## config.mk

```make
export PLATFORM = asap7
export DESIGN_NAME = bus_select_sync
export DESIGN_NICKNAME = d
export VERILOG_FILES = /design/src/rtl/bus_select_sync_pkg.sv /design/src/rtl/sync_chain.sv /design/src/rtl/bus_select_sync.sv
export SDC_FILE = /design/constraint.sdc
export NUM_CORES = 1
export LEC_CHECK = 0
export ABC_AREA = 1
export BUFFER_PORTS_ARGS = -buffer_cell BUFx2_ASAP7_75t_R
export CAP_MARGIN = 10
export CELL_PAD_IN_SITES_DETAIL_PLACEMENT = 0
export CELL_PAD_IN_SITES_GLOBAL_PLACEMENT = 1
export CORE_MARGIN = 1.2
export CORE_UTILIZATION = 45
export CORNER = BC
export CTS_CLUSTER_DIAMETER = 20
export DETAILED_ROUTE_END_ITERATION = 6
export PLACE_DENSITY_LB_ADDON = 0.1
export SLEW_MARGIN = 20
export SYNTH_ARGS = -nofsm -noshare
export SYNTH_HDL_FRONTEND = slang
export SYNTH_SLANG_ARGS = --single-unit
```

## constraint.sdc

```tcl
# times in ps, capacitances in fF
create_clock -name clock -period 465 [get_ports clock]
set_input_delay 46.5 -clock clock [delete_from_list [all_inputs] [get_ports clock]]
set_output_delay 46.5 -clock clock [all_outputs]
set_load 2 [all_outputs]
```

## src/rtl/bus_select_sync_pkg.sv

```systemverilog
// Shared defaults and reset constants for the drive-select input conditioning stage.
package bus_select_sync_pkg;
  localparam int SYNC_STAGES_DEF   = 2;
  localparam int FILTER_CYCLES_DEF = 8;
  localparam int SEL_W             = 5;
  // All select lines are active low, so the idle vector is all ones.
  localparam logic [SEL_W-1:0] SEL_RST = 5'h1F;

  typedef enum logic {IDLE, SETTLING} filt_state_t;
endpackage

```

## src/rtl/sync_chain.sv

```systemverilog
// Multi-flop synchronizer, one DEPTH-deep chain per bit, presetting to 1 on reset.
module sync_chain #(
  parameter int WIDTH = 5,
  parameter int DEPTH = 2
) (
  input  logic             clock,
  input  logic             reset_n,
  input  logic [WIDTH-1:0] d,
  output logic [WIDTH-1:0] q
);
  logic [DEPTH-1:0][WIDTH-1:0] ff;

  always_ff @(posedge clock or negedge reset_n)
    if (!reset_n) ff <= '1;
    else          ff <= {ff[DEPTH-2:0], d};

  assign q = ff[DEPTH-1];
endmodule

```

## src/rtl/bus_select_sync.sv

```systemverilog
// Synchronizes the raw drive-select bus and only passes a value on once it has
// held steady for FILTER_CYCLES synchronized samples.
module bus_select_sync
  import bus_select_sync_pkg::*;
#(
  parameter int SYNC_STAGES   = SYNC_STAGES_DEF,
  parameter int FILTER_CYCLES = FILTER_CYCLES_DEF
) (
  input  logic       clock,
  input  logic       reset_n,
  input  logic       BUS_RK11D_L,
  input  logic [3:0] BUS_SEL_DR_L,
  output logic       sync_rk11d_l,
  output logic [3:0] sync_sel_dr_l,
  output logic       sel_changed,
  output logic       sel_stable
);
  localparam int CW = (FILTER_CYCLES > 1) ? $clog2(FILTER_CYCLES) : 1;
  localparam logic [CW-1:0] CNT_LAST = CW'(FILTER_CYCLES - 1);

  logic [SEL_W-1:0] sync_q;
  filt_state_t      state_q, state_d;
  logic [SEL_W-1:0] cand_q, cand_d, out_q, out_d;
  logic [CW-1:0]    cnt_q, cnt_d;
  logic             chg_d, stable_d;

  sync_chain #(.WIDTH(SEL_W), .DEPTH(SYNC_STAGES)) u_sync (
    .clock   (clock),
    .reset_n (reset_n),
    .d       ({BUS_RK11D_L, BUS_SEL_DR_L}),
    .q       (sync_q)
  );

  // A fresh sample always restarts the wait, even on the edge that would have
  // committed, so skewed or ringing transitions never reach the outputs.
  always_comb begin
    state_d  = state_q;
    cand_d   = cand_q;
    cnt_d    = cnt_q;
    out_d    = out_q;
    chg_d    = 1'b0;
    stable_d = (state_q == IDLE) && (sync_q == cand_q);
    if (sync_q != cand_q) begin
      cand_d  = sync_q;
      cnt_d   = '0;
      state_d = SETTLING;
    end else if (state_q == SETTLING) begin
      if (cnt_q == CNT_LAST) begin
        out_d   = cand_q;
        chg_d   = (cand_q != out_q);
        state_d = IDLE;
      end else begin
        cnt_d = cnt_q + CW'(1);
      end
    end
  end

  always_ff @(posedge clock or negedge reset_n) begin
    if (!reset_n) begin
      state_q     <= IDLE;
      cand_q      <= SEL_RST;
      cnt_q       <= '0;
      out_q       <= SEL_RST;
      sel_changed <= 1'b0;
      sel_stable  <= 1'b0;
    end else begin
      state_q     <= state_d;
      cand_q      <= cand_d;
      cnt_q       <= cnt_d;
      out_q       <= out_d;
      sel_changed <= chg_d;
      sel_stable  <= stable_d;
    end
  end

  assign {sync_rk11d_l, sync_sel_dr_l} = out_q;
endmodule

```

## asap7_excerpts/config.mk

```make
# From asap7/config.mk (excerpt)
# A value set with ?= is a default, which the design's own settings replace.
export DONT_USE_CELLS          = *x1p*_ASAP7* *xp*_ASAP7*
export DONT_USE_CELLS          += SDF* ICG*
export PLACE_DENSITY ?= 0.60
export MIN_ROUTING_LAYER       ?= M2
export MIN_CLK_ROUTING_LAYER   ?= M4
export MAX_ROUTING_LAYER       ?= M7
```

## asap7_excerpts/tech.lef

```lef
# From asap7/lef/asap7_tech_1x_201209.lef (excerpt)
LAYER M2
  TYPE ROUTING ;
  DIRECTION HORIZONTAL ;
  WIDTH 0.018 ;
  PITCH 0.045 0.036 ;
END M2
LAYER M3
  TYPE ROUTING ;
  DIRECTION VERTICAL ;
  PITCH 0.036 ;
  WIDTH 0.018 ;
END M3
LAYER M4
  TYPE ROUTING ;
  DIRECTION HORIZONTAL ;
  PITCH 0.048 ;
  WIDTH 0.024 ;
END M4
LAYER M5
  TYPE ROUTING ;
  DIRECTION VERTICAL ;
  PITCH 0.048 ;
  WIDTH 0.024 ;
END M5
LAYER M6
  TYPE ROUTING ;
  DIRECTION HORIZONTAL ;
  PITCH 0.064 ;
  WIDTH 0.032 ;
END M6
LAYER M7
  TYPE ROUTING ;
  DIRECTION VERTICAL ;
  PITCH 0.064 ;
  WIDTH 0.032 ;
  TYPE ROUTING ;
  DIRECTION VERTICAL ;
END M7
# From asap7/lef/asap7sc7p5t_28_R_1x_220121a.lef (excerpt)
SITE asap7sc7p5t
  CLASS CORE ;
  SIZE 0.054 BY 0.270 ;
END asap7sc7p5t
```

## asap7_excerpts/setRC.tcl

```tcl
# From asap7/setRC.tcl (excerpt)
# kohm/um and fF/um, for estimates until the routed wires are extracted.
set_layer_rc -layer M2 -resistance 4.62311E-02 -capacitance 1.84542E-01
set_layer_rc -layer M3 -resistance 3.63251E-02 -capacitance 1.53955E-01
set_layer_rc -layer M4 -resistance 2.03083E-02 -capacitance 1.89434E-01
set_layer_rc -layer M5 -resistance 1.93005E-02 -capacitance 1.71593E-01
set_layer_rc -layer M6 -resistance 1.18619E-02 -capacitance 1.76146E-01
set_layer_rc -layer M7 -resistance 1.25311E-02 -capacitance 1.47030E-01
set_wire_rc -signal -resistance 3.23151E-02 -capacitance 1.73323E-01
set_wire_rc -clock -resistance 5.13971E-02 -capacitance 1.44549E-01
```

## asap7_excerpts/cells.lib

```liberty
/* Excerpt of the cell library that the flow read, with its values unchanged. It holds, for a
   selection of cell families, the type with the most instances after synthesis of run 1. It also
   covers part of the worst setup path after layout of run 1. Some of that path's arcs have their
   delay table, in full. The other tables are samples, cut to their first index points. Units and
   nominal conditions, the same in each file, are given once. Everything else is left out. */
/* asap7/lib/NLDM/asap7sc7p5t_INVBUF_RVT_FF_nldm_220122.lib.gz */
library (asap7sc7p5t_INVBUF_RVT_FF_nldm_211120) {
  delay_model : table_lookup;
  capacitive_load_unit (1,ff);
  leakage_power_unit : "1pW";
  time_unit : "1ps";
  voltage_unit : "1V";
  nom_temperature : 0;
  nom_voltage : 0.77;
  operating_conditions (PVT_0P77V_0C) {
    process : 1;
    temperature : 0;
    voltage : 0.77;
  }
  power_lut_template (power_template_7x7_x1) {
    variable_1 : input_transition_time;
    variable_2 : total_output_net_capacitance;
  }
  cell (INVx1_ASAP7_75t_R) {
    area : 0.04374;
    leakage_power () {
      value : 32.6162;
    }
    pin (Y) {
      direction : output;
      function : "!A";
      internal_power () {
        related_pin : "A";
        rise_power (power_template_7x7_x1) {
          index_1 ("5, 10");
          index_2 ("0.72, 1.44");
          values ( \
            "0.156114, 0.160783", \
            "0.150311, 0.153121" \
          );
        }
      }
    }
    pin (A) {
      direction : input;
      capacitance : 0.683716;
    }
  }
}
/* asap7/lib/NLDM/asap7sc7p5t_OA_RVT_FF_nldm_211120.lib.gz */
library (asap7sc7p5t_OA_RVT_FF_nldm_211120) {
  lu_table_template (delay_template_7x7_x1) {
    variable_1 : input_net_transition;
    variable_2 : total_output_net_capacitance;
  }
  cell (OAI21x1_ASAP7_75t_R) {
    area : 0.11664;
    pin (Y) {
      direction : output;
      function : "(!A1 * !A2) + (!B)";
      timing () {
        related_pin : "A2";
        timing_sense : negative_unate;
        timing_type : combinational;
        cell_fall (delay_template_7x7_x1) {
          index_1 ("5, 10, 20, 40, 80, 160, 320");
          index_2 ("0.72, 1.44, 2.88, 5.76, 11.52, 23.04, 46.08");
          values ( \
            "6.1407, 7.62529, 10.5357, 16.291, 27.7669, 50.6991, 96.5487", \
            "7.03989, 8.62288, 11.5487, 17.3292, 28.7951, 51.7664, 97.5718", \
            "8.36556, 10.1542, 13.3661, 19.3591, 30.8321, 53.7934, 99.5353", \
            "10.1684, 12.3779, 16.1787, 22.8269, 34.9538, 57.8568, 103.512", \
            "12.2802, 15.118, 19.957, 28.0669, 41.8763, 65.9036, 111.606", \
            "14.4928, 18.3007, 24.6923, 35.2034, 52.0272, 79.6169, 127.832", \
            "16.2646, 21.3055, 29.7408, 43.5864, 65.4117, 99.0525, 155.253" \
          );
        }
      }
    }
    pin (A1) {
      direction : input;
      capacitance : 1.23921;
    }
    pin (A2) {
      direction : input;
      capacitance : 1.07892;
    }
    pin (B) {
      direction : input;
      capacitance : 1.37889;
    }
  }
}
/* asap7/lib/NLDM/asap7sc7p5t_SIMPLE_RVT_FF_nldm_211120.lib.gz */
library (asap7sc7p5t_SIMPLE_RVT_FF_nldm_250407) {
  lu_table_template (delay_template_7x7) {
    variable_1 : input_net_transition;
    variable_2 : total_output_net_capacitance;
  }
  cell (NAND2x1_ASAP7_75t_R) {
    area : 0.08748;
    cell_leakage_power : 73.0228;
    leakage_power () {
      value : 73.0228;
    }
    pin (Y) {
      direction : output;
      function : "(!A) + (!B)";
      timing () {
        related_pin : "B";
        timing_sense : negative_unate;
        timing_type : combinational;
        cell_rise (delay_template_7x7) {
          index_1 ("5, 10, 20, 40, 80, 160, 320");
          index_2 ("0.72, 1.44, 2.88, 5.76, 11.52, 23.04, 46.08");
          values ( \
            "6.22961, 8.31209, 12.2772, 19.9626, 35.14, 65.3641, 125.764", \
            "7.80387, 9.91639, 13.8902, 21.6295, 36.8554, 67.1283, 127.512", \
            "10.0462, 12.84, 17.2648, 25.0184, 40.2995, 70.6058, 131.058", \
            "13.3297, 16.99, 22.7989, 31.8865, 47.2529, 77.6117, 138.115", \
            "18.2496, 23.0692, 30.6842, 42.7136, 61.0688, 91.7357, 152.261", \
            "25.8527, 32.0535, 42.1948, 58.0262, 82.2779, 119.461, 180.477", \
            "38.1517, 46.3585, 59.5284, 80.5217, 112.785, 161.697, 236.168" \
          );
        }
      }
    }
    pin (A) {
      direction : input;
      capacitance : 1.07898;
    }
    pin (B) {
      direction : input;
      capacitance : 1.08055;
    }
  }
}
/* asap7/lib/NLDM/asap7sc7p5t_SEQ_RVT_FF_nldm_220123.lib */
library (asap7sc7p5t_SEQ_RVT_FF_nldm_220123) {
  power_lut_template (passive_power_template_7x1) {
    variable_1 : input_transition_time;
  }
  cell (DFFASRHQNx1_ASAP7_75t_R) {
    area : 0.37908;
    leakage_power () {
      value : 190.671;
    }
    pin (QN) {
      direction : output;
      function : "IQN";
    }
    pin (CLK) {
      direction : input;
      capacitance : 0.503152;
      internal_power () {
        when : "(!D * !RESETN * !SETN * !QN)";
        rise_power (passive_power_template_7x1) {
          index_1 ("5, 10");
          values ( \
            "0.3345, 0.32966" \
          );
        }
      }
    }
    pin (D) {
      direction : input;
      capacitance : 0.623429;
    }
    pin (RESETN) {
      direction : input;
      capacitance : 0.802909;
    }
    pin (SETN) {
      direction : input;
      capacitance : 1.16446;
    }
    ff (IQN,IQNN) {
      clear : "!SETN";
      clocked_on : "CLK";
      next_state : "!D";
      preset : "!RESETN";
    }
  }
}
```

Word-level counts from Yosys, hierarchy flattened
Cells that the tools add are included.

Register bits: 26. Input bits: 7.

Add/subtract/negate cells: 1. Equal/unequal tests: 5. Multiplexer cells: 9. Bitwise operators: 2. Reductions and logical operators: 4.

Operators with widths (count): != test 5 bit (2); two-way mux 3 bit (3); two-way mux 1 bit (6); == test 5 bit (1); adder 3 x 1 -> 3 bit, second input constant (1); == test 3 bit, second input constant (1); AND reduction 3 bit (1); != test 2 bit, second input constant (1); NOT 1 bit (2); AND reduction 2 bit (1); nonzero test 2 bit (1); logical AND 1 bit (1).

Depth between registers and ports, before layout
Gate-level depths: netlist of run 1.

Depth in word-level cells: 4. Depth in mapped cells: 7. Mapped depth without buffers: 7.

Hierarchy
A second synthesis of run 1 with hierarchy kept.

Cells, all modules: 118. Area total of the unflattened synthesis: 19.144 sq um.

By module, submodules not included: bus_select_sync (times used 1, cells an instance 92, area an instance 14.216 sq um, sequential area each 6.065 sq um); sync_chain (times used 1, cells an instance 26, area an instance 4.928 sq um, sequential area each 3.791 sq um).

Worst setup path before layout of run 1
OpenSTA, ideal clock, no wires.

Path type: register to register. Start: register cand_q[4]. End: register out_q[2]. Library setup time: 15.0 ps. Arrival time: 142.7 ps. Path slack: 307.3 ps. Stages on the path, launching flop included: 7. Buffers on the path: 0. Cell sequence: DFFASRHQNx1 XNOR2x1 NAND2x1 NOR2x2 NAND3x2 OAI21x1 NAND2x1.

Longest elaborated chain between the ends: 3.

Ends and longest elaborated chain: start, declared (line bus_select_sync.sv:23) `logic [SEL_W-1:0] cand_q, cand_d, out_q, out_d;`; start signal, assigned (line bus_select_sync.sv:68) `cand_q <= cand_d;`; != test 5 bit (line bus_select_sync.sv:43) `if (sync_q != cand_q) begin`; NOT 1 bit (no line); AND reduction 3 bit (no line); end signal, assigned (line bus_select_sync.sv:70) `out_q <= out_d;`; end, declared (line bus_select_sync.sv:23).

No other way between the ends. A chain may end at the register's enable or synchronous reset.

Worst setup path after layout of run 1
Start: register cand_q[2]. End: register out_q[4].

Same word-level chain as after synthesis.

Use of the excerpt's cells after synthesis of run 1
Cells by type: DFFASRHQNx1 (count 26, area of all instances 9.856 sq um); INVx1 (count 26, area of all instances 1.137 sq um); NAND2x1 (count 13, area of all instances 1.137 sq um); OAI21x1 (count 6, area of all instances 0.700 sq um); other types (21) (count 36, area of all instances 5.322 sq um); total (count 107, area of all instances 18.152 sq um).

Cell delays on the worst setup path of the routed design of run 1
Loads are pin plus wire capacitance. Wire resistance can move a delay away from a plain table lookup.

Path type: register to register. Launch clock arrival: 38.2 ps.

Arcs: DFFASRHQNx1 (pins CLK -> QN, transitions rise -> fall, wire delay to the input 0.0 ps, input slew 33.5 ps, load 4.14 fF, cell delay 57.8 ps); XNOR2x1 (pins A -> Y, transitions fall -> fall, wire delay to the input 0.5 ps, input slew 34.8 ps, load 3.87 fF, cell delay 26.7 ps); NAND2x1 (pins B -> Y, transitions fall -> rise, wire delay to the input 0.2 ps, input slew 25.0 ps, load 2.29 fF, cell delay 16.6 ps); NOR2x2 (pins B -> Y, transitions rise -> fall, wire delay to the input 0.2 ps, input slew 22.0 ps, load 5.29 fF, cell delay 15.3 ps); NAND3x2 (pins A -> Y, transitions fall -> rise, wire delay to the input 0.3 ps, input slew 19.2 ps, load 5.79 fF, cell delay 18.2 ps); OAI21x1 (pins A2 -> Y, transitions rise -> fall, wire delay to the input 0.4 ps, input slew 27.8 ps, load 1.29 fF, cell delay 10.6 ps); NAND2x1 (pins A -> Y, transitions fall -> rise, wire delay to the input 0.1 ps, input slew 17.8 ps, load 0.95 fF, cell delay 12.4 ps).

Arrival time: 197.5 ps. Required time: 492.7 ps. Path slack: 295.2 ps.

==> metrics, run 1 <==
status=completed; Buf+Inv Stages, Crit Path=0; Async SR Flop Fraction=100%; Fmax achieved=between 5 and 6 GHz; Mean Syn Cell Area=0.170 µm²; wire per inst=around 1.3 µm; part of the cycle the worst path needs=36.5%; hold slack=about 3.1 ps; largest net degree at the start of global routing=27; WL final=247 µm; Tot GR Track Use=between 4 and 5%; total CTS buffers=3; # DRC=0; I/O Buffers=13; Post-Synthesis Cells=between 100 and 150; die area=around 77 µm²; Crit path max-delay family=simple AND/OR/NAND/NOR gates; placed cell count=between 150 and 200; num ports=14; n_diodes=0; vias=approximately 940; # hold bufs at CTS=0; Synth warnings=1; CTS max path bufs=2; die height=~8.8 µm; unrepaired setup endpoints after global routing=false; GP Congestion=0.503; Slew headroom=66.7%; CP cell instances=XNOR2x1 > NAND2x1 > NOR2x2 > NAND3x2 > OAI21x1 > NAND2x1; post-detailed-route count of antenna-violating nets=0; Site Rows=22; CTS tree=built; sequential share of the synthesized area=54.3%; first-pass GRT wire length=between 400 and 500 µm; Clock Pin Slew Worst Setup and Hold Paths=roughly 34 ps; post-DP HPWL=between 150 and 200 µm; Post-CTS Setup Inserts=0; Top FF cell, synth=DFFASRHQNx1; Vias/cell=slightly below 5; most used cell, CP=NAND2x1; HP Start=BUS_RK11D_L; r2r startpoint=cand_q[2]; flops & latches, synth=26; H-tree level count=1; arrival time at the worst endpoint=just under 200 ps; violation count after the first detailed-routing iteration=12; fin crit period=170 ps; Max Cap Violations=0; clk_skew=a little over 4 ps; CTS Sinks=26; CP max stage cell=DFFASRHQNx1; DP Area=between 20 and 25 µm²; crit path capture type=flop; setup_tns=0 ps; Critical Path Start=cand_q[2]; DRT Pass-1 Iters=2; path category of the worst min-delay check=primary input to flop; synth-to-layout area growth=19.4%; CORE AREA=~37 µm²; library cells used by synthesis=25; starting density of the core=around half; Fin. Hold Viols=0; post-route cell area=approximately 22 µm²; CP required=around 500 ps; GRT overflow=0; Leak=a little over 9 nW; Power Dens Cells=between 5000 and 6000 nW/µm²; critical path fanouts, max=5; Skew-Pair Late Insertion Delay=roughly 38 ps; CTS resizes=0; Final Slew Violations=0; crit start category=flop; share of cells above drive strength 1=21.6%; vias in the first global route=approximately 1000; Final setup violation count=0; Root Buffer=BUFx2; nets@finish=approximately 160; Least-Margin Pin Slew=107 ps; CP max stage delay=about 58 ps; synthesized area=18.2 µm²; Non-Filler Instances=roughly 190; Setup Crit Path Kind=flop to flop; worst vdd ir=around 1.6 mV; Die X=8.75 µm
[per-stage QoR]
| stage | util (%) | setup WS (ps) | power, mW |
|---|---|---|---|
| 6_report | 58.3 | 295 | 0.116 |
| 5_1_grt | 58.3 | 289 | 0.120 |
| 4_1_cts | 58.3 | 295 | 0.117 |
| 3_5_place_dp | 57.5 | 299 | 0.0815 |
| 3_3_place_gp | 57.5 | 302 | 0.0812 |
| 2_1_floorplan | - | 307 | 0.0773 |
[layer usage]
| layer | vias up | GRT usage, % | wire length (µm) |
|---|---|---|---|
| M6 | 0 | 0 | 0 |
| M2 | 524 | 9.51 | 93 |
| M4 | 7 | 1.49 | 17 |
| M1 | 369 | - | - |
| M7 | - | 0 | 0 |
| M5 | 0 | 2.11 | 7 |
| M3 | 36 | 9.53 | 129 |
[cells in the mapped netlist, types with 2 or more instances]
cell type / n / share of area (%)
DFFASRHQNx1: 26 / 54
INVx1: 26 / 6.3
NAND2x1: 13 / 6.3
OAI21x1: 6 / 3.9
NAND3x1: 5 / 4.4
AND3x1: 4 / 1.9
NOR2x2: 3 / 2.4
XOR2x2: 3 / 2.7
INVx2: 2 / 0.64
NAND3x2: 2 / 3.2
XNOR2x1: 2 / 1.9
XOR2x1: 2 / 1.9
[layout make-up]
class,count,area [µm²]
well taps,44,1.28
clock inverters,1,0.0729
flip-flops and latches,26,9.86
inverters,29,1.36
clock buffers,3,0.219
tie cells,26,1.14
multi-input cells,50,6.81
fillers,207,15.5
repair buffers,13,0.948
[final timing paths]
kind / end / slack, ps / cells past startpoint
worst min register to register: u_sync.q[3] / 32 / 1
max in group asynchronous: u_sync.ff[1] / 394 / 1
worst max register to register: out_q[4] / 295 / 6
worst max-delay path: out_q[4] / 295 / 6
min in group asynchronous: sel_changed / 17 / 1
worst min-delay path: u_sync.ff[4] / 3 / 1
[placed cells by master (no fill, tap or decap), drive strengths merged, types with 4 or more instances in the layout]
| cell type | n |
|---|---|
| AND3 | 5 |
| TIEHI | 26 |
| NAND3 | 7 |
| INV | 30 |
| OAI21 | 6 |
| DFFASRHQN | 26 |
| NAND2 | 13 |
| XOR2 | 5 |
| NOR2 | 4 |
| BUF | 16 |
[power breakdown]
| part | leakage (nW) | switching, mW | total, mW | internal, mW |
|---|---|---|---|---|
| logic | 6.05 | 0.0113 | 0.0165 | 0.00515 |
| clock network | 0.179 | 0.0261 | 0.0362 | 0.0101 |
| registers | 2.91 | 0.00227 | 0.0630 | 0.0608 |
[registers in the layout (all words and copies together), names as in the netlist]
signal,cells
cand_q,5
out_q,5
u_sync.ff,5
u_sync.q,5
cnt_q,3
sel_changed,1
sel_stable,1
state_q,1
[cell families (layout without fill, tap and decap cells)]
logic type	after synthesis	in the layout	synth area share, %
XOR/XNOR	8	8	7.39
buffers and inverters	30	46	7.95
flip-flops	26	26	54.3
other	1	26	0.241
AO/OA/AOI/OAI	12	12	8.67
AND/OR/NAND/NOR	30	30	21.4
No activity file was read; power rests on OpenSTA's default activity.
==> run 2: changes to the inputs <==
==> constraint.sdc (replaced) <==
# times in ps, capacitances in fF
create_clock -name clock -period 177 [get_ports clock]
set_input_delay 17.7 -clock clock [delete_from_list [all_inputs] [get_ports clock]]
set_output_delay 17.7 -clock clock [all_outputs]
set_load 2 [all_outputs]
==> run 2 against run 1 <==
  * The flow now finishes with violations (negative hold slack)
  * Worst setup slack worse by 290 ps
  * Total power rose to 2.7 times the previous value
  * Count of clock-buffer cells in the layout unchanged
  * Die area unchanged
  * Sequential power rose to 2.6 times the previous value
  * Final area up 6.2%
  * Combinational power rose to 3.1 times the previous value
  * Hold slack worse by 3.9 ps
  * Register-to-register slack worse by 290 ps
  * Via count up 9.0%
==> metrics, run 2 (synthesized netlist as in run 1, its figures left out) <==
CTS resizes=0 (unchanged); die height=8.75 µm (unchanged); vias=1020 (+9.0%); Final Slew Violations=0 (unchanged); final-layout fill cell count=198 (-4.3%); r2r startpoint=cand_q[2]; most frequent cells in the layout=32 x BUFx2, 26 x INVx1, 26 x DFFASRHQNx1, 26 x TIEHIx1, 13 x NAND2x1; GP Congestion=0.503 (about the same); die area=76.6 µm² (unchanged); Vias/cell=4.86 (-0.37%); GRT overflow=0 (unchanged); total CTS buffers=3 (unchanged); Final setup violation count=0 (unchanged); nets@finish=174 (+12%); Die X=8.75 µm (unchanged); post-DP HPWL=195 µm (-2.6%); most common cell after layout, fill and taps aside=BUFx2; Fin. Hold Viols=1 (+1); violation count after the first detailed-routing iteration=5 (-7); starting density of the core=48.8% (unchanged); multi-input logic area=6.81 µm² (unchanged); Power Dens Cells=13500 nW/µm² (+150%); Leak=10.0 nW (+9.5%); r2r worst-path depth=6 (unchanged); Max Cap Violations=0 (unchanged); Root Buffer=BUFx2; status=complete, but fails checks; worst vdd ir=4.39 mV (+180%); unrepaired setup endpoints after global routing=false; post-route cell area=23.0 µm² (+6.2%); path category of the worst min-delay check=primary input to async pin; failing checks=negative hold slack; I/O Buffers=13 (unchanged); Power Total=0.312 mW (+170%); part of the cycle the worst path needs=95.6% (+59 points); n_diodes=0 (unchanged); Least-Margin Pin Slew=111 ps (+4.42 ps); Tot GR Track Use=4.64% (+0.0089 points); placed cell count=189 (+0.53%); fin crit period=169 ps (-0.561 ps); # DRC=0 (unchanged); Sequential Area=9.86 µm² (unchanged); post-detailed-route count of antenna-violating nets=0 (unchanged); Critical Path Start=cand_q[2]; Site Rows=22 (unchanged); Clock Pin Slew Worst Setup and Hold Paths=34 ps (about the same); CORE AREA=37.2 µm² (unchanged); DRT Pass-1 Iters=2 (unchanged); CTS tree=built; CTS max path bufs=2 (unchanged); setup_tns=0 ps (unchanged); DP Area=21.5 µm² (+0.41%); hold slack=-0.737 ps (-3.87 ps); share of cells above drive strength 1=30.1% (+8.5 points); synth-to-layout area growth=26.8%; Slew headroom=65.3% (-1.4 points); critical path fanouts, max=5 (unchanged); WL final=254 µm (+2.8%); Fmax achieved=5.91 GHz (+0.33%); Skew-Pair Late Insertion Delay=38 ps (about the same); CTS Sinks=26 (unchanged); crit path capture type=flop; first-pass GRT wire length=461 µm (+2.4%); Non-Filler Instances=210 (+9.4%); Setup Crit Path Kind=flop to flop; CP required=201 ps (-292 ps); H-tree level count=1 (unchanged); vias in the first global route=1023 (+2.6%); arrival time at the worst endpoint=193 ps (-4 ps); largest net degree at the start of global routing=27 (unchanged); wire per inst=1.21 µm (-6.0%); num ports=14 (unchanged); clk_skew=4.89 ps (+0.746 ps); crit start category=flop
[run 2: path summary, 6_finish.rpt]
| check | slack (ps) | end |
|---|---|---|
| worst max-delay path | 8 | out_q[0] |
| worst min-delay path | -0.7 | sel_changed |
| worst max register to register | 8 | out_q[0] |
| worst min register to register | 32 | u_sync.q[0] |
| max in group asynchronous | 119 | u_sync.ff[0] |
| min in group clock | 10 | u_sync.ff[2] |
[run 2: repair_timing]
item,in CTS,in global routing
setup buffers,0,1
hold buffers,16,0
endpoints found under the hold margin,11,0
setup endpoints to repair,0,1
[run 2: per-stage QoR]
stage / setup WS (ps) / utilization [%]
after floorplan: 19.3 / -
after global placement: 15.2 / 57.7
after detailed placement: 12.2 / 57.7
after CTS: 5.70 / 61.6
after global routing: 0.660 / 61.9
final: 7.76 / 61.9
[run 2: area by class of cell]
type | count | area share [%]
sequential | 26 | 42.8
inverter | 29 | 5.89
timing repair buffer | 31 | 9.94
clock inverter | 1 | 0.317
clock buffer | 3 | 0.950
multi-input combinational | 50 | 29.6
tap | 44 | 5.57
tie | 26 | 4.94
[run 2: routing by layer]
| layer | track usage (%) | vias to the layer above | wire (µm) |
|---|---|---|---|
| M3 | 9.49 | 28 | 131 |
| M2 | 9.74 | 581 | 102 |
| M4 | 1.70 | 7 | 13 |
| M6 | 0 | 0 | 0 |
| M7 | 0 | - | 0 |
| M5 | 1.72 | 0 | 7 |
| M1 | - | 404 | - |
[run 2: critical path: stages, from the launching register on]
cell         delay, ps
DFFASRHQNx1         57
XNOR2x1             26
NAND2x1             16
NOR2x2              15
NAND3x2             18
OAI21x1             10
NAND2x1             10
[run 2: power by group]
group          leakage, nW  switching (mW)  total, mW  internal [mW]
sequential            2.91         0.00582      0.165          0.160
clock                0.179          0.0678     0.0945         0.0266
combinational         6.91          0.0318     0.0517         0.0199
total                 10.0           0.105      0.312          0.206
==> run 3: changes to the inputs <==
--- a/config.mk
+++ b/config.mk
@@ -5,7 +5,6 @@
 export SDC_FILE = /design/constraint.sdc
 export NUM_CORES = 1
 export LEC_CHECK = 0
-export ABC_AREA = 1
 export BUFFER_PORTS_ARGS = -buffer_cell BUFx2_ASAP7_75t_R
 export CAP_MARGIN = 10
 export CELL_PAD_IN_SITES_DETAIL_PLACEMENT = 0
==> run 3 against run 2 <==
  * Count of clock-buffer cells in the layout did not move
  * Global-route usage fell by 0.43 points
  * The run now ends clean
  * Sequential power barely moved
==> metrics, run 3 <==
wire per inst=1.11 µm (-8.2%); Critical Path Start=u_sync.q[0]; synth-to-layout area growth=30.8%; crit start category=flop; violation count after the first detailed-routing iteration=19 (+14); r2r startpoint=u_sync.q[0]; Least-Margin Pin Slew=104 ps (-6.52 ps); arrival time at the worst endpoint=191 ps (-2 ps); most frequent cells in the layout=27 x BUFx2, 26 x DFFASRHQNx1, 26 x TIEHIx1, 20 x INVx1, 10 x XOR2x2; library cells used by synthesis=15 (-40%); Tot GR Track Use=4.21% (-0.43 points); H-tree level count=1 (unchanged); CTS max path bufs=2 (unchanged); part of the cycle the worst path needs=95.7% (about the same); I/O Buffers=13 (unchanged); Setup Crit Path Kind=flop to flop; r2r worst-path depth=4 (-2); post-synthesis xor/xnor area fraction=10.5% (+3.1 points); CTS tree=built; Power Total=0.284 mW (-8.9%); Slew headroom=67.4% (+2.0 points); worst vdd ir=6.95 mV (+59%); WL final=201 µm (-21%); Final setup violation count=0 (unchanged); most numerous cell in the Yosys netlist=DFFASRHQNx1; critical path endpoint=cnt_q[0]; Vias/cell=4.74 (-2.4%); Skew-Pair Late Insertion Delay=36 ps (-3 ps); GRT overflow=0 (unchanged); Fin. Hold Viols=0 (-1); area leader, netlist=DFFASRHQNx1; Final Slew Violations=0 (unchanged); Mean Syn Cell Area=0.184 µm² (+8.2%); status=completed; vias=858 (-16%); Max Cap Violations=0 (unchanged); CTS Sinks=26 (unchanged); vias in the first global route=882 (-14%); top-area cell type share of the netlist area=64.7% (+10 points); total CTS buffers=3 (unchanged); Power Dens Cells=14300 nW/µm² (+5.3%); starting density of the core=49.3% (+0.51 points); path category of the worst min-delay check=primary input to flop; synth top area cells=DFFASRHQNx1 65%, XOR2x2 11%, INVx1 5.7%; Fmax achieved=5.90 GHz (about the same); # hold bufs at CTS=11 (-5); setup_tns=0 ps (unchanged); reg-to-reg endpoint=cnt_q[0]; most common cell after layout, fill and taps aside=BUFx2; synth cell count leaders=26 x DFFASRHQNx1, 20 x INVx1, 10 x XOR2x2; num ports=14 (unchanged); Top FF cell, synth=DFFASRHQNx1; Post-CTS Setup Inserts=0 (unchanged); CP required=199 ps (-2 ps); CTS resizes=0 (unchanged); Clock Pin Slew Worst Setup and Hold Paths=29 ps (-5 ps); clk_skew=3.25 ps (-1.63 ps); final worst slack=7.60 ps (-0.161 ps); flops & latches, synth=26 (unchanged); first-pass GRT wire length=369 µm (-20%); Site Rows=20 (-9.1%); fin crit period=169 ps (+0.161 ps); FF-to-FF setup slack=8 ps (about the same); Leak=8.42 nW (-16%); Async SR Flop Fraction=100% (unchanged); post-DP HPWL=156 µm (-20%); Synth warnings=1 (unchanged); unrepaired setup endpoints after global routing=false; nets@finish=150 (-14%); share of cells above drive strength 1=36.9% (+6.8 points); DRT Pass-1 Iters=2 (unchanged); post-synthesis compound-gate area fraction=11.5% (+2.8 points); largest net degree at the start of global routing=27 (unchanged); critical path fanouts, max=7 (+2); GP Congestion=0.500 (-0.60%); n_diodes=0 (unchanged); largest family of logic cells by synthesized area=compound AO/OA/AOI/OAI gates; Non-Filler Instances=181 (-14%); die height=8.22 µm (-6.1%); Adder-Cell Fraction of Synth Area=0% (unchanged); crit path capture type=flop; Die X=8.22 µm (-6.1%); placed cell count=167 (-12%); sequential share of the synthesized area=64.7% (+10 points); Root Buffer=BUFx2; CORE AREA=30.9 µm² (-17%); die area=67.5 µm² (-12%); simple-gate portion of the synthesized area=6.32% (-15 points); # DRC=0 (unchanged); synthesized area=15.2 µm² (-16%); post-detailed-route count of antenna-violating nets=0 (unchanged); pre-CTS setup slack=12.7 ps (+0.558 ps); Post-Synthesis Cells=83 (-22%)
==> run 3: metal layers <==
metal,track usage [%],up-vias,wire length [µm]
M7,0,-,0
M6,0,0,0
M5,1.45,0,4
M4,1.58,6,14
M3,8.64,35,102
M2,8.97,471,80
M1,-,346,-
==> run 3: cell type report <==
type                            count  area, µm²
Fill cell                         164       11.0
Sequential cell                    26       9.86
Multi-Input combinational cell     35       4.32
Timing Repair Buffer               31       2.36
Tap cell                           40       1.17
Tie cell                           26       1.14
Inverter                           20      0.875
Clock buffer                        3      0.219
==> run 3: cells by family (layout without fill, tap and decap cells) <==
logic type	after synthesis	in the layout
buffers and inverters	21	54
flip-flops	26	26
XOR/XNOR	10	10
AND/OR/NAND/NOR	10	10
AO/OA/AOI/OAI	15	15
other	1	26
==> run 3: how the worst min path moves through the flow <==
stage          slack (ps)             from  cells after the start           end
6_report                2  BUS_SEL_DR_L[0]                      3  u_sync.ff[0]
5_1_grt             0.007  BUS_SEL_DR_L[0]                      3  u_sync.ff[0]
4_1_cts               0.7  BUS_SEL_DR_L[0]                      3  u_sync.ff[0]
3_5_place_dp           19      BUS_RK11D_L                      1  u_sync.ff[4]
3_3_place_gp           19  BUS_SEL_DR_L[3]                      1  u_sync.ff[3]
2_1_floorplan          -8          reset_n                      0     cand_q[0]
==> run 3: metrics by stage <==
step	utilization (%)	hold WS (ps)	area [µm²]
6_report	64.5	1.52	19.9
3_5_place_dp	61.2	18.8	18.9
3_3_place_gp	61.2	18.8	18.9
5_1_grt	64.5	0.00711	19.9
2_1_floorplan	-	-8.09	16.3
4_1_cts	64.5	0.675	19.9
==> run 3: power breakdown <==
part | total (mW) | leakage, nW | switching [mW] | internal (mW)
Sequential | 0.164 | 2.91 | 0.00440 | 0.160
Combinational | 0.0376 | 5.38 | 0.0179 | 0.0197
Clock | 0.0825 | 0.130 | 0.0592 | 0.0233
==> run 3: worst max-delay path: stages (launching register included) <==
cell and delay, ps:
DFFASRHQNx1 49, XOR2x2 23, OR5x1 47, BUFx3 25
AOI211x1 12
